File: config.mk
export PLATFORM = asap7
export DESIGN_NAME = branch_resolve_bht
export DESIGN_NICKNAME = d
export VERILOG_FILES = /design/src/rtl/branch_resolve_bht.sv
export SDC_FILE = /design/constraint.sdc
export NUM_CORES = 1
export LEC_CHECK = 0
export ABC_AREA = 1
export BUFFER_PORTS_ARGS = -buffer_cell BUFx2_ASAP7_75t_R
export CAP_MARGIN = 20
export CELL_PAD_IN_SITES_DETAIL_PLACEMENT = 0
export CELL_PAD_IN_SITES_GLOBAL_PLACEMENT = 1
export CORE_MARGIN = 0.75
export CORE_UTILIZATION = 40
export CORNER = BC
export CTS_BUF_LIST = BUFx8_ASAP7_75t_R
export DETAILED_ROUTE_END_ITERATION = 8
export GPL_TIMING_DRIVEN = 0
export PLACE_DENSITY = 0.87
export SYNTH_ARGS = -nofsm -noshare
export SYNTH_HDL_FRONTEND = slang
export SYNTH_SLANG_ARGS = --single-unit
File: constraint.sdc
# times in ps, capacitances in fF
create_clock -name clk -period 350 [get_ports clk]
set_input_delay 87.5 -clock clk [delete_from_list [all_inputs] [get_ports clk]]
set_output_delay 87.5 -clock clk [all_outputs]
set_load 2 [all_outputs]
File: src/rtl/branch_resolve_bht.sv
`default_nettype none
// ============================================================================
// Module      : branch_resolve_bht
// Description : EX-stage branch resolver with a direct-mapped BHT of 2-bit
//               saturating counters. Evaluates all six branch conditions,
//               selects one by funct3, registers the outcome and misprediction
//               flag, counts mispredictions, and trains the table.
//               Optional macro BRANCH_BHT_BYPASS_EN forwards the post-update
//               counter to pred_taken on a same-index lookup/train collision.
// Revision    : 1.0 - initial release
// ============================================================================
module branch_resolve_bht #(
  parameter int XLEN        = 32,
  parameter int BHT_ENTRIES = 16,
  parameter int CNT_W       = 16
) (
  input  logic             clk,
  input  logic             rst,
  input  logic             hold,
  input  logic             valid_in,
  input  logic [2:0]       f3,
  input  logic [XLEN-1:0]  rs1_val,
  input  logic [XLEN-1:0]  rs2_val,
  input  logic [XLEN-1:0]  ex_pc,
  input  logic             pred_in,
  input  logic [XLEN-1:0]  if_pc,
  output logic             pred_taken,
  output logic             valid_out,
  output logic             taken,
  output logic             mispredict,
  output logic             illegal,
  output logic [CNT_W-1:0] mispred_cnt
);

  localparam int IDX_W = $clog2(BHT_ENTRIES);
  localparam logic [1:0] C_CNT_INIT = 2'b01;

  logic [1:0]       bht_q [BHT_ENTRIES];
  logic [1:0]       bht_d [BHT_ENTRIES];
  logic             valid_out_q, valid_out_d;
  logic             taken_q, taken_d;
  logic             mispredict_q, mispredict_d;
  logic             illegal_q, illegal_d;
  logic [CNT_W-1:0] mispred_cnt_q, mispred_cnt_d;

  logic             w_eq, w_lt, w_ltu, w_cond, w_illegal, w_train;
  logic [IDX_W-1:0] w_tr_idx, w_lk_idx;
  logic [1:0]       w_cnt_cur, w_cnt_upd;

  // Address bits outside the index field are intentionally ignored.
  logic w_unused_pc_bits;
  assign w_unused_pc_bits = ^{ex_pc[1:0], if_pc[1:0]};

  assign w_tr_idx = ex_pc[IDX_W+1:2];
  assign w_lk_idx = if_pc[IDX_W+1:2];

  // Branch condition evaluation, funct3 select and counter update value.
  always_comb begin
    w_eq      = (rs1_val == rs2_val);
    w_lt      = ($signed(rs1_val) < $signed(rs2_val));
    w_ltu     = (rs1_val < rs2_val);
    w_cond    = 1'b0;
    w_illegal = 1'b0;
    case (f3)
      3'b000:  w_cond = w_eq;
      3'b001:  w_cond = ~w_eq;
      3'b100:  w_cond = w_lt;
      3'b101:  w_cond = ~w_lt;
      3'b110:  w_cond = w_ltu;
      3'b111:  w_cond = ~w_ltu;
      default: w_illegal = 1'b1;
    endcase
    w_train   = valid_in & ~hold & ~w_illegal;
    w_cnt_cur = bht_q[w_tr_idx];
    w_cnt_upd = w_cnt_cur;
    if (w_cond) begin
      if (w_cnt_cur != 2'b11) w_cnt_upd = w_cnt_cur + 2'b01;
    end else begin
      if (w_cnt_cur != 2'b00) w_cnt_upd = w_cnt_cur - 2'b01;
    end
  end

  // Next state for outputs, statistics counter and table; hold freezes all.
  always_comb begin
    valid_out_d   = valid_out_q;
    taken_d       = taken_q;
    mispredict_d  = mispredict_q;
    illegal_d     = illegal_q;
    mispred_cnt_d = mispred_cnt_q;
    for (int i = 0; i < BHT_ENTRIES; i++) bht_d[i] = bht_q[i];
    if (!hold) begin
      valid_out_d  = valid_in;
      taken_d      = valid_in & w_cond;
      illegal_d    = valid_in & w_illegal;
      mispredict_d = w_train & (w_cond != pred_in);
      if (mispredict_d && (mispred_cnt_q != {CNT_W{1'b1}}))
        mispred_cnt_d = mispred_cnt_q + {{(CNT_W-1){1'b0}}, 1'b1};
      if (w_train) bht_d[w_tr_idx] = w_cnt_upd;
    end
  end

  // State registers with asynchronous reset.
  always_ff @(posedge clk or posedge rst) begin
    if (rst) begin
      valid_out_q   <= 1'b0;
      taken_q       <= 1'b0;
      mispredict_q  <= 1'b0;
      illegal_q     <= 1'b0;
      mispred_cnt_q <= '0;
      for (int i = 0; i < BHT_ENTRIES; i++) bht_q[i] <= C_CNT_INIT;
    end else begin
      valid_out_q   <= valid_out_d;
      taken_q       <= taken_d;
      mispredict_q  <= mispredict_d;
      illegal_q     <= illegal_d;
      mispred_cnt_q <= mispred_cnt_d;
      for (int i = 0; i < BHT_ENTRIES; i++) bht_q[i] <= bht_d[i];
    end
  end

  // Fetch-side prediction; stale on a same-index collision unless bypassed.
  always_comb begin
`ifdef BRANCH_BHT_BYPASS_EN
    if (w_train && (w_lk_idx == w_tr_idx)) pred_taken = w_cnt_upd[1];
    else                                   pred_taken = bht_q[w_lk_idx][1];
`else
    pred_taken = bht_q[w_lk_idx][1];
`endif
  end

  assign valid_out   = valid_out_q;
  assign taken       = taken_q;
  assign mispredict  = mispredict_q;
  assign illegal     = illegal_q;
  assign mispred_cnt = mispred_cnt_q;

endmodule
`default_nettype wire

# After elaboration in Yosys (flattened, before gate mapping)
# Cells that the tools add are included.
# word_totals
elab_cells,70
reg_bits,52
inputBits,136
output_inout_bits,21
# classes
mux,14
eq_ne,9
n_bitwise,11
order_cmp,5
n_reduce_logical,7
add_sub_neg,3
# op_table
op,n
< comparator 32 bit,2
bitwise mux 32 bit,1
equality test 32 bit,1
adder 16 x 1 -> 16 bit (second input constant),1
binary-select mux 2 bit (select 4 bit),2
two-way mux 2 bit,8
!= test 16 bit (second input constant),1
equality test 3 bit (second input constant),4
greater-or-equal comparator 5 bit (second input constant),2
NOT 4 -> 5 bit,2
demux 2 bit (select 4 bit),1
one-hot mux 1 bit (6 select lines),1
OR reduction 6 bit,1
bitwise AND 1 bit,5
< comparator 5 x 1 -> 1 bit (second input constant),1
NOT 1 bit,4
AND reduction 2 bit,2
equality test 3 x 1 -> 1 bit (second input constant),1
logical NOT 3 bit,1
adder 2 x 1 -> 2 bit (second input constant),1
logical AND 1 bit,2
!= test 2 bit (second input constant),1
nonzero test 2 bit,1
subtractor 2 x 1 -> 2 bit (second input constant),1
other kinds (2),2

# Depth between registers and ports, before layout
# Gate-level depths: netlist of the first run.
# logic_depth
depth_word,8
ltp_mapped,18

# Least setup slack after synthesis of the first run
# Ideal clock, no wire load.
# synth_path
path_type,input to register
startpoint,in rs1_val[27]
endpoint,reg mispred_cnt_q[0] (netlist: mispred_cnt[0])
slack_ps,30.3
arrival_ps,304.8
setup_ps,14.9
cell_stages,16
n_path_buf,2
required_ps,335.1
path_cell_list,XNOR2x2 -> NAND2x1 -> NOR2x1 -> NAND2x2 -> NOR2x2 -> INVx1 -> AOI21x1 -> OAI21x1 -> OAI21x1 -> NAND2x2 -> OAI21x1 -> AOI21x1 -> BUFx6f -> BUFx12f -> NAND3x1 -> NAND2x2
# synth_via
elab_chain_cells,7
elab_cells_between_ends,11
classes_between,order compare: 2; eq/ne: 2; mux: 1; bitwise: 4; reduce/logical: 2
# synth_lines
item,line_no,rtl
start: declaration,22,"input logic [XLEN-1:0] rs1_val,"
< comparator 32 bit (tied with other cells),61,w_ltu = (rs1_val < rs2_val);
"NOT 1 bit, on equally long branches","70, 66, 68",
one-hot mux 1 bit (6 select lines) (*),64,case (f3)
!= test 1 bit (*),95,mispredict_d = w_train & (w_cond != pred_in);
bitwise AND 1 bit (*),95,
logical AND 1 bit (*),96,if (mispredict_d && (mispred_cnt_q != {CNT_W{1'b1}}))
AND reduction 2 bit (no line) (*),--,
end signal: assignment,116,mispred_cnt_q <= mispred_cnt_d;
end: declaration,44,"logic [CNT_W-1:0] mispred_cnt_q, mispred_cnt_d;"
# Mark *: on every way between the ends. The rest lies on a longest branch, timed or not.
# A chain may end at the register's enable or synchronous reset.

# Final worst setup path of the first run
# layout_path
startpoint,in rs2_val[22]
endpoint,reg mispred_cnt_q[0] (netlist: mispred_cnt[0])
# layout_via
elab_chain_cells,7
elab_cells_between_ends,11
classes_between,order compare: 2; eq/ne: 2; mux: 1; bitwise: 4; reduce/logical: 2
# layout_lines
item,line_no,rtl
start: declaration,23,"input logic [XLEN-1:0] rs2_val,"
< comparator 32 bit (tied with other cells),61,
"NOT 1 bit, on equally long branches","70, 66, 68",
one-hot mux 1 bit (6 select lines) (*),64,
!= test 1 bit (*),95,
bitwise AND 1 bit (*),95,
logical AND 1 bit (*),96,
AND reduction 2 bit (no line) (*),--,
# Marked as above.

==> flow_metrics.env, run 1 <==
export IMPL_ctsHoldBuffers=0
export IMPL_start_kind="input pin"
export IMPL_placed_area_um2=92.01
export IMPL_gp_congestion=0.5576
export IMPL_ys_warn_count=1
export IMPL_r2r_cells=13
export IMPL_multi_input_area_um2=51.80
export IMPL_hold_class="flop to flop"
export IMPL_power_density_nw_per_um2=8543
export IMPL_ff_latch_area_um2=19.71
export IMPL_synth_xor_area_share_pct=9.328
export IMPL_worstHoldStart="mispred_cnt[15]"
export IMPL_skew_ps=2.484
export IMPL_synth_compound_area_share_pct=22.24
export IMPL_clockBufferDepth=2
export IMPL_drive_above_1_share_pct=25.93
export IMPL_synthAdderAreaFrac_pct=0.3672
export IMPL_core_rowCount=51
export IMPL_relSlewSlack_pct=76.87
export IMPL_area_delta_synth_final_pct=17.11
export IMPL_cts_tree="done"
export IMPL_arrival_ps=339
export IMPL_worstPathRequired_ps=373
export IMPL_final_util_pct=48.10
export IMPL_grt_max_degree=34
export IMPL_synth_seq_area_share_pct=24.83
export IMPL_syn_inst=677
export IMPL_m4_wirelength_um=86
export IMPL_drt_antenna_violating_nets=0
export IMPL_worstMarginPinSlew_ps=74.03
export IMPL_syn_area_um2=79.40
export IMPL_die_h_um=15.59
export IMPL_cp_end_kind="flop"
export IMPL_setup_viol=0
export IMPL_rsz0062_at_grt="no"
export IMPL_wl_m2_um=529
export IMPL_peakVddDrop_mv=2.771
export IMPL_clk_latency_ps=38
export IMPL_numCtsBuffers=5
export IMPL_regToRegStartpoint="mispred_cnt[0]"
export IMPL_wl_per_cell_um=1.450
export IMPL_via_per_inst=5.967
export IMPL_min_to="mispred_cnt[15]"
export IMPL_r2r_end="mispred_cnt[0]"
export IMPL_hold_viol_final=0
export IMPL_ys_ff_latch=52
export IMPL_min_period_ps=315.3
export IMPL_dieArea_um2=243.0
export IMPL_first_iter_violations=73
export IMPL_diodes=0
export IMPL_cts_setup_buffers=0
export IMPL_synth_comb_area_leader="simple AND/OR/NAND/NOR gates"
export IMPL_drc=0
export IMPL_nNetsFinal=969
export IMPL_highest_layer="M5"
export IMPL_hpwlAfterDp_um=1181
export IMPL_overflow=0
export IMPL_path_clk_slew_ps=14
export IMPL_nFillCells=1098
export IMPL_status="finished clean"
export IMPL_cts_sinks=52
export IMPL_first_pass_iters=4
export IMPL_cts_resized_gates=0
export IMPL_wl_m3_um=684
export IMPL_fp_dieW_um=15.59
export IMPL_start_util_pct=41.07
export IMPL_fin_area_um2=92.99
export IMPL_hold_depth=1
export IMPL_cp_max_fo=10
export IMPL_grt_pass1_wl_um=2327
export IMPL_via_count=5579
export IMPL_regToRegSetupSlack_ps=55
export IMPL_cap_violations=0
export IMPL_max_freq_ghz=3.171
export IMPL_ys_types=40
export IMPL_port_buffers=97
export IMPL_htree_levels=2
export IMPL_grt_total_usage_pct=7.093
export IMPL_drv_slew=0
export IMPL_grt_pass1_vias=5474
export IMPL_post_route_period_util_pct=90.09
export IMPL_clockRootBuffer="BUFx8"
export IMPL_core_area_um2=193.3
export IMPL_critPathKind="input pin to flop"
export IMPL_wl_um=1356
export IMPL_synthSimpleGateAreaFrac_pct=33.31
export IMPL_leakagePower_nw=50.30
export IMPL_syn_avg_cell_area_um2=0.1173
export IMPL_ioPinCount=157
==> synth_stat cells <==
cell         instances  area share, %
NOR2x1             105             12
BUFx2                7           0.64
OAI21x1             47            6.9
BUFx16f              1           0.40
INVx3                1          0.092
DFFASRHQNx1         52             25
AND2x4               1           0.18
XOR2x1               1           0.22
NAND2x1             78            8.6
BUFx12f              3           0.99
INVx1              122            6.7
AND3x2               1           0.13
OA21x2               2           0.26
NAND3x1             13            2.6
OR5x1                2           0.29
OR4x1                2           0.26
XNOR2x2             24            4.8
NOR3x1               3           0.61
NOR2x2               7            1.3
AO21x1              18            2.0
BUFx6f               1           0.18
INVx2                8           0.59
AOI22x1              1           0.18
XOR2x2              20            4.0
AO32x1               1           0.15
AND3x1              27            3.0
BUFx4f               1           0.15
AOI21x1             79             12
AND2x2              22            2.4
AO21x2               1           0.13
AND5x1               4           0.59
AND4x1               3           0.39
BUFx3                1           0.11
AO22x1               4           0.66
XNOR2x1              1           0.22
NAND2x2              7            1.3
AO221x1              2           0.37
TIEHIx1              1          0.055
OR2x2                1           0.11
MAJx3                2           0.37
==> metal layers <==
layer  up-vias  GRT usage, %
M1        2380             -
M2        2937         15.30
M3         205         15.15
M4          57         1.680
M5           0         2.272
M6           0             0
M7           -             0
==> kinds of logic (layout without fill, tap and decap cells) <==
group,after synthesis,after routing
xor+xnor,46,46
simple gates,276,276
compound gates,155,155
flops,52,52
fa+ha+maj,2,2
other cells,1,52
buf+inv,145,250
==> critical path: stages <==
cell and delay [ps]:
BUFx2 14, XOR2x2 26, NOR2x1 9, INVx2 10, NOR2x1 13, NAND2x1 15, NOR2x2 14, INVx1 11
AOI21x1 11, OAI21x1 13, OAI21x1 13, NAND2x2 15, OAI21x1 10, AOI21x1 11, BUFx6f 19, BUFx12f 17
NAND3x1 12, NAND2x2 9
==> cells in the final DEF (no fill, tap or decap), drive strengths merged <==
master       n
INV        133
BUF        117
NOR2       112
NAND2       85
AOI21       79
DFFASRHQN   52
TIEHI       52
OAI21       47
AND3        28
XNOR2       25
AND2        23
XOR2        21
AO21        19
NAND3       13
AND5         4
AO22         4
NOR3         3
AND4         3
OA21         2
OR4          2
AO221        2
OR5          2
MAJ          2
OR2          1
AOI22        1
AO32         1
==> state kept, by name, summed over array words and instances (netlist names) <==
signal and cells:
bht_q 32, mispred_cnt 16, illegal 1, mispredict 1, taken 1, valid_out 1
==> report_power, final <==
part	leakage (nW)	total, mW	internal [mW]	switching, mW
Combinational	43.7	0.398	0.164	0.234
Clock	0.810	0.138	0.0667	0.0710
Sequential	5.81	0.259	0.238	0.0214
Total	50.3	0.794	0.468	0.326
==> metrics by stage <==
step / hold WS [ps] / setup slack (ps) / TNS, ps / power, mW / std cells
after floorplan: 35.92 / 30.29 / 0 / 0.5951 / 728
after global placement: 37.25 / -0.7258 / -0.7790 / 0.6594 / 927
after detailed placement: 38.95 / -2.246 / -4.077 / 0.6632 / 928
after CTS: 39.17 / 37.55 / 0 / 0.8009 / 935
after global routing: 39.66 / 27.01 / 0 / 0.8272 / 935
final: 38.01 / 34.68 / 0 / 0.7945 / 935
==> worst max path at each step <==
stage / depth (start not counted) / start / to
2_1_floorplan: 16 / rs1_val[27] / mispred_cnt[0]
3_3_place_gp: 18 / rs2_val[22] / mispred_cnt[0]
3_5_place_dp: 18 / rs2_val[22] / mispred_cnt[0]
4_1_cts: 18 / rs2_val[22] / mispred_cnt[0]
5_1_grt: 17 / rs2_val[27] / mispred_cnt[0]
6_report: 18 / rs2_val[22] / mispred_cnt[0]
==> cell type report <==
class / instances / area share, %
Sequential cell: 52 / 21.20
Clock buffer: 5 / 0.9407
Tie cell: 52 / 2.446
Inverter: 131 / 6.334
Tap cell: 102 / 3.198
Buffer: 14 / 2.117
Clock inverter: 2 / 0.1098
Timing Repair Buffer: 98 / 7.949
Multi-Input combinational cell: 479 / 55.71
Power figures use the tool's default switching activity.
==> inputs of run 2 (changes only) <==
- MAX_ROUTING_LAYER: unset -> M5
- SLEW_MARGIN: unset -> 25
==> run 2 against run 1 <==
Utilization increased by 0.11 points. Total power increased by 0.12%. Largest cell class unchanged. Wire length decreased by 0.81%. Global-route usage increased by 2.1 points. Design area increased by 0.22%. Sequential cell count unchanged. Worst setup slack improved by 2.0 ps. Critical path depth decreased by 1. Die area unchanged. Clock skew decreased by 0.21 ps. Sequential share of layout area about the same.
==> flow_metrics.env, run 2 (synthesis results as in run 1) <==
export IMPL_critPathKind="input pin to flop"
export IMPL_nNetsFinal=970
export IMPL_die_h_um=15.59
export IMPL_first_iter_violations=34
export IMPL_leakagePower_nw=50.50
export IMPL_drive_above_1_share_pct=26.02
export IMPL_path_cells="BUFx2, XNOR2x2, NAND2x1, NOR2x1, NAND2x2, NOR2x2, INVx1, AOI21x1, OAI21x1, OAI21x1, NAND2x2, OAI21x1, AOI21x1, BUFx6f, BUFx12f, NAND3x1, NAND2x2"
export IMPL_p_switching_mw=0.3264
export IMPL_p_clk_share_pct=17.4
export IMPL_status="finished clean"
export IMPL_drv_slew=0
export IMPL_post_route_period_util_pct=89.52
export IMPL_largest_reg_flops=32
export IMPL_relSlewSlack_pct=77.86
export IMPL_dpl_cell_count=929
export IMPL_rsz0062_at_grt="no"
export IMPL_largest_register="bht_q"
export IMPL_start_kind="input pin"
export IMPL_hold_class="flop to flop"
export IMPL_hpwlAfterDp_um=1189
export IMPL_drt_antenna_violating_nets=0
export IMPL_worstMarginPinSlew_ps=70.86
export IMPL_hold_viol_final=0
export IMPL_clockBufferDepth=2
export IMPL_intPower_mw=0.4690
export IMPL_cp_max_fo=10
export IMPL_path_clk_slew_ps=14
export IMPL_ioPinCount=157
export IMPL_cp_end_kind="flop"
export IMPL_fp_dieW_um=15.59
export IMPL_numCtsBuffers=5
export IMPL_gp_congestion=0.5756
export IMPL_p_seq_share_pct=32.6
export IMPL_setup_viol=0
export IMPL_cts_setup_buffers=0
export IMPL_stdcell_count=936
export IMPL_wl_m2_um=534
export IMPL_area_delta_synth_final_pct=17.37
export IMPL_regToRegSetupSlack_ps=52
export IMPL_ctsHoldBuffers=0
export IMPL_netSwitchingFraction_pct=41.03
export IMPL_first_pass_iters=4
export IMPL_core_area_um2=193.3
export IMPL_drc=0
export IMPL_multi_input_area_um2=51.80
export IMPL_dieArea_um2=243.0
export IMPL_max_freq_ghz=3.192
export IMPL_wl_m3_um=655
export IMPL_overflow=0
export IMPL_min_period_ps=313.3
export IMPL_cp_slowest_cell="XNOR2x2"
export IMPL_nFillCells=1119
export IMPL_wl_per_cell_um=1.437
export IMPL_grt_pass1_wl_um=2334
export IMPL_worstPathRequired_ps=374
export IMPL_port_buffers=97
export IMPL_cts_resized_gates=0
export IMPL_mostFrequentLayoutCell="INVx1"
export IMPL_m4_wirelength_um=79
export IMPL_p_comb_share_pct=50.0
export IMPL_htree_levels=2
export IMPL_clockRootBuffer="BUFx8"
export IMPL_grt_total_usage_pct=9.234
export IMPL_cts_tree="done"
export IMPL_ff_latch_area_um2=19.71
export IMPL_power_density_nw_per_um2=8535
export IMPL_skew_ps=2.272
export IMPL_clk_latency_ps=38
export IMPL_peakVddDrop_mv=2.338
export IMPL_via_per_inst=5.909
export IMPL_grt_max_degree=20
export IMPL_grt_pass1_vias=5429
export IMPL_wl_um=1345
export IMPL_layout_common_cells="INVx1 (122), NOR2x1 (105), BUFx2 (104)"
export IMPL_diodes=0
export IMPL_via_count=5531
export IMPL_cap_violations=0
export IMPL_start_util_pct=41.07
export IMPL_arrival_ps=338
export IMPL_cts_sinks=52
export IMPL_setup_ws_ps=36.70
export IMPL_cpPeakStageDelay_ps=28
export IMPL_core_rowCount=51
export IMPL_pre_cts_ws_ps=-2.284
[run 2: worst max-delay path: cells and delay by family]
| family | cells | cell delay, ps |
|---|---|---|
| simple gates | 7 | 94 |
| buf+inv | 4 | 62 |
| compound gates | 5 | 58 |
| xor+xnor | 1 | 28 |
[run 2: worst paths after layout]
kind | from | to | depth (start not counted)
min in group asynchronous | rst | bht_q[25] | 2
max | rs2_val[26] | mispred_cnt[0] | 17
min | mispred_cnt[15] | mispred_cnt[15] | 1
max in group asynchronous | rst | bht_q[10] | 3
max reg2reg | mispred_cnt[0] | mispred_cnt[6] | 13
min reg2reg | mispred_cnt[15] | mispred_cnt[15] | 1
[run 2: routing by layer]
| layer | vias to the layer above | share of wire [%] | track usage, % |
|---|---|---|---|
| M1 | 2382 | - | - |
| M2 | 2885 | 40 | 15.55 |
| M3 | 209 | 49 | 14.59 |
| M4 | 55 | 5.9 | 1.551 |
| M5 | 0 | 5.6 | 2.861 |
| M6 | 0 | 0 | - |
| M7 | - | 0 | - |
[run 2: power groups by stage]
stage	clock network, mW	registers, mW	logic [mW]
3_5_place_dp	0	0.264	0.400
5_1_grt	0.147	0.262	0.419
3_3_place_gp	0	0.265	0.395
2_1_floorplan	0	0.262	0.333
6_report	0.138	0.259	0.398
4_1_cts	0.142	0.260	0.401
[run 2: final cells by class]
type                    count  share of cell area [%]
clock inverters             2                  0.1095
flip-flops and latches     52                   21.15
plain buffers              14                   2.112
multi-input cells         479                   55.59
tie cells                  52                   2.441
clock buffers               5                  0.9387
inverters                 131                   6.320
well taps                 102                   3.191
repair buffers             99                   8.151
[run 2: stage by stage]
step                      util [%]  hold WS, ps  cell area [µm²]  total power [mW]  TNS [ps]
after global routing         48.21        40.30            93.20            0.8276         0
after detailed placement     47.70        38.97            92.22            0.6640    -4.606
after floorplan                  -        35.92            81.63            0.5951         0
final                        48.21        38.85            93.20            0.7954         0
after CTS                    48.21        39.20            93.20            0.8023         0
after global placement       47.42        37.25            91.68            0.6594    -1.131
==> inputs of run 3 (changes only) <==
- CORE_MARGIN: 0.75 -> 1.2
- SKIP_CTS_REPAIR_TIMING: unset -> 1
- clock period: 350 -> 340 ps (I/O delays scaled with it)
==> run 3 against run 2 <==
Sequential power up 3%. Via count up 0.25%. Final cell count up 0.11%. Global-route usage down 0.68 points. Non-clock buffer count unchanged. Critical path depth unchanged. Design area up 0.20%. First-iteration DRC count up 140%. Utilization up 0.098 points. Hold slack worse by 0.60 ps. Register-to-register slack worse by 12 ps. Largest cell class unchanged. Highest routed layer unchanged.
==> flow_metrics.env, run 3 (synthesis results as in run 1) <==
export IMPL_hpwlAfterDp_um=1244
export IMPL_gp_congestion=0.5849
export IMPL_start_util_pct=41.07
export IMPL_max_freq_ghz=3.213
export IMPL_cts_sinks=52
export IMPL_timing_hold_ws_ps=38.25
export IMPL_relSlewSlack_pct=77.95
export IMPL_via_count=5545
export IMPL_numCtsBuffers=5
export IMPL_hold_class="flop to flop"
export IMPL_p_comb_share_pct=49.2
export IMPL_cp_end_kind="flop"
export IMPL_drive_above_1_share_pct=26.23
export IMPL_worstMarginPinSlew_ps=70.55
export IMPL_hold_depth=1
export IMPL_netSwitchingFraction_pct=40.53
export IMPL_largest_reg_flops=32
export IMPL_cts_tree="done"
export IMPL_grt_pass1_wl_um=2365
export IMPL_p_switching_mw=0.3380
export IMPL_intPower_mw=0.4958
export IMPL_rsz0062_at_grt="no"
export IMPL_grt_pass1_vias=5352
export IMPL_drt_antenna_violating_nets=0
export IMPL_diodes=0
export IMPL_regToRegSetupSlack_ps=40
export IMPL_drc=0
export IMPL_regToRegStartpoint="mispred_cnt[0]"
export IMPL_ioPinCount=157
export IMPL_htree_levels=2
export IMPL_worstHoldStart="mispred_cnt[15]"
export IMPL_wl_um=1406
export IMPL_power_density_nw_per_um2=8929
export IMPL_path_buf_inv=5
export IMPL_hold_viol_final=0
export IMPL_ff_latch_area_um2=19.71
export IMPL_setup_viol=0
export IMPL_via_per_inst=5.918
export IMPL_cp_common_cell="AOI21x1"
export IMPL_dieArea_um2=271.9
export IMPL_core_area_um2=193.3
export IMPL_placed_area_um2=92.22
export IMPL_cp_max_fo=10
export IMPL_first_iter_violations=81
export IMPL_r2r_cells=13
export IMPL_port_buffers=97
export IMPL_cp_depth=17
export IMPL_core_rowCount=51
export IMPL_path_cells="BUFx2, XNOR2x1, NAND2x2, NOR2x1, NAND2x1, INVx1, NAND2x1, AOI21x1, OAI21x1, AOI21x1, INVx3, OAI21x1, AOI21x1, BUFx6f, BUFx12f, NAND3x1, NAND2x2"
export IMPL_clk_latency_ps=39
export IMPL_critPathKind="input pin to flop"
export IMPL_fin_area_um2=93.38
export IMPL_arrival_ps=336
export IMPL_status="finished clean"
export IMPL_wl_per_cell_um=1.501
export IMPL_wl_m3_um=669
export IMPL_final_util_pct=48.30
export IMPL_worstPathRequired_ps=365
export IMPL_r2r_end="mispred_cnt[5]"
export IMPL_multi_input_area_um2=51.80
export IMPL_m4_wirelength_um=94
export IMPL_grt_total_usage_pct=8.552
export IMPL_nFillCells=1139
export IMPL_leakagePower_nw=50.67
export IMPL_fp_dieW_um=16.49
export IMPL_clockRootBuffer="BUFx8"
export IMPL_area_delta_synth_final_pct=17.61
export IMPL_largest_register="bht_q"
export IMPL_cp_slowest_cell="XNOR2x1"
export IMPL_cap_violations=0
export IMPL_p_clk_share_pct=18.8
export IMPL_peakVddDrop_mv=3.966
export IMPL_die_h_um=16.49
export IMPL_skew_ps=3.455
export IMPL_wl_m2_um=564
export IMPL_drv_slew=0
export IMPL_clockBufferDepth=2
export IMPL_mostFrequentLayoutCell="INVx1"
export IMPL_cp_top_family="simple AND/OR/NAND/NOR gates"
export IMPL_start_kind="input pin"
export IMPL_path_clk_slew_ps=16
export IMPL_nNetsFinal=970
export IMPL_first_pass_iters=4
export IMPL_min_to="mispred_cnt[15]"
export IMPL_grt_max_degree=20
export IMPL_min_period_ps=311.2
export IMPL_layout_common_cells="INVx1 (121), NOR2x1 (105), BUFx2 (104)"
export IMPL_post_route_period_util_pct=91.53
export IMPL_overflow=0
export IMPL_p_seq_share_pct=32.0
export IMPL_cpPeakStageDelay_ps=24
run 3: changes by cell type in the layout (fill, tap and decap cells not counted), sizes merged:
cell  previous run  this run
BUF            118       119
run 3: worst register-to-register path: stages, from the launching register on:
cell	delay [ps]
DFFASRHQNx1	54
INVx2	16
AND3x2	28
NAND2x1	12
NOR2x1	13
NAND2x1	12
NOR2x1	13
AND3x1	28
AND2x2	20
AOI21x1	25
INVx2	13
BUFx3	25
OAI21x1	15
NAND2x1	11
run 3: how the worst max path moves through the flow:
stage	start	end
2_1_floorplan	rs1_val[27]	mispred_cnt[0]
3_3_place_gp	rs2_val[22]	mispred_cnt[0]
3_5_place_dp	rs2_val[14]	mispred_cnt[0]
4_1_cts	rs2_val[14]	mispred_cnt[0]
5_1_grt	rs2_val[14]	bht_q[12]
6_report	rs2_val[14]	mispred_cnt[0]
run 3: layout make-up:
cell class              count  area share [%]
plain buffers              14           2.108
clock buffers               6           1.124
clock inverters             2          0.1249
inverters                 131           6.308
multi-input cells         479           55.47
flip-flops and latches     52           21.11
well taps                 102           3.185
tie cells                  52           2.436
repair buffers             99           8.134
run 3: metal layers:
metal / share of wire (%) / GRT usage, %
M7: 0 / -
M6: 0 / -
M5: 5.5 / 2.535
M4: 6.7 / 1.649
M3: 48 / 13.08
M2: 40 / 14.79
run 3: power groups by stage:
stage / logic [mW] / clock network (mW) / registers [mW]
after floorplan: 0.343 / 0 / 0.270
after global placement: 0.407 / 0 / 0.272
after detailed placement: 0.412 / 0 / 0.272
after CTS: 0.413 / 0.160 / 0.267
after global routing: 0.432 / 0.167 / 0.269
final: 0.410 / 0.157 / 0.267
run 3: per-stage QoR:
step	setup TNS (ps)	std cells	power, mW	worst slack, ps
2_1_floorplan	0	728	0.6126	22.79
3_3_place_gp	-164.3	927	0.6789	-8.100
3_5_place_dp	-241.3	929	0.6844	-10.30
4_1_cts	0	937	0.8413	29.42
5_1_grt	0	937	0.8690	17.89
6_report	0	937	0.8339	28.80
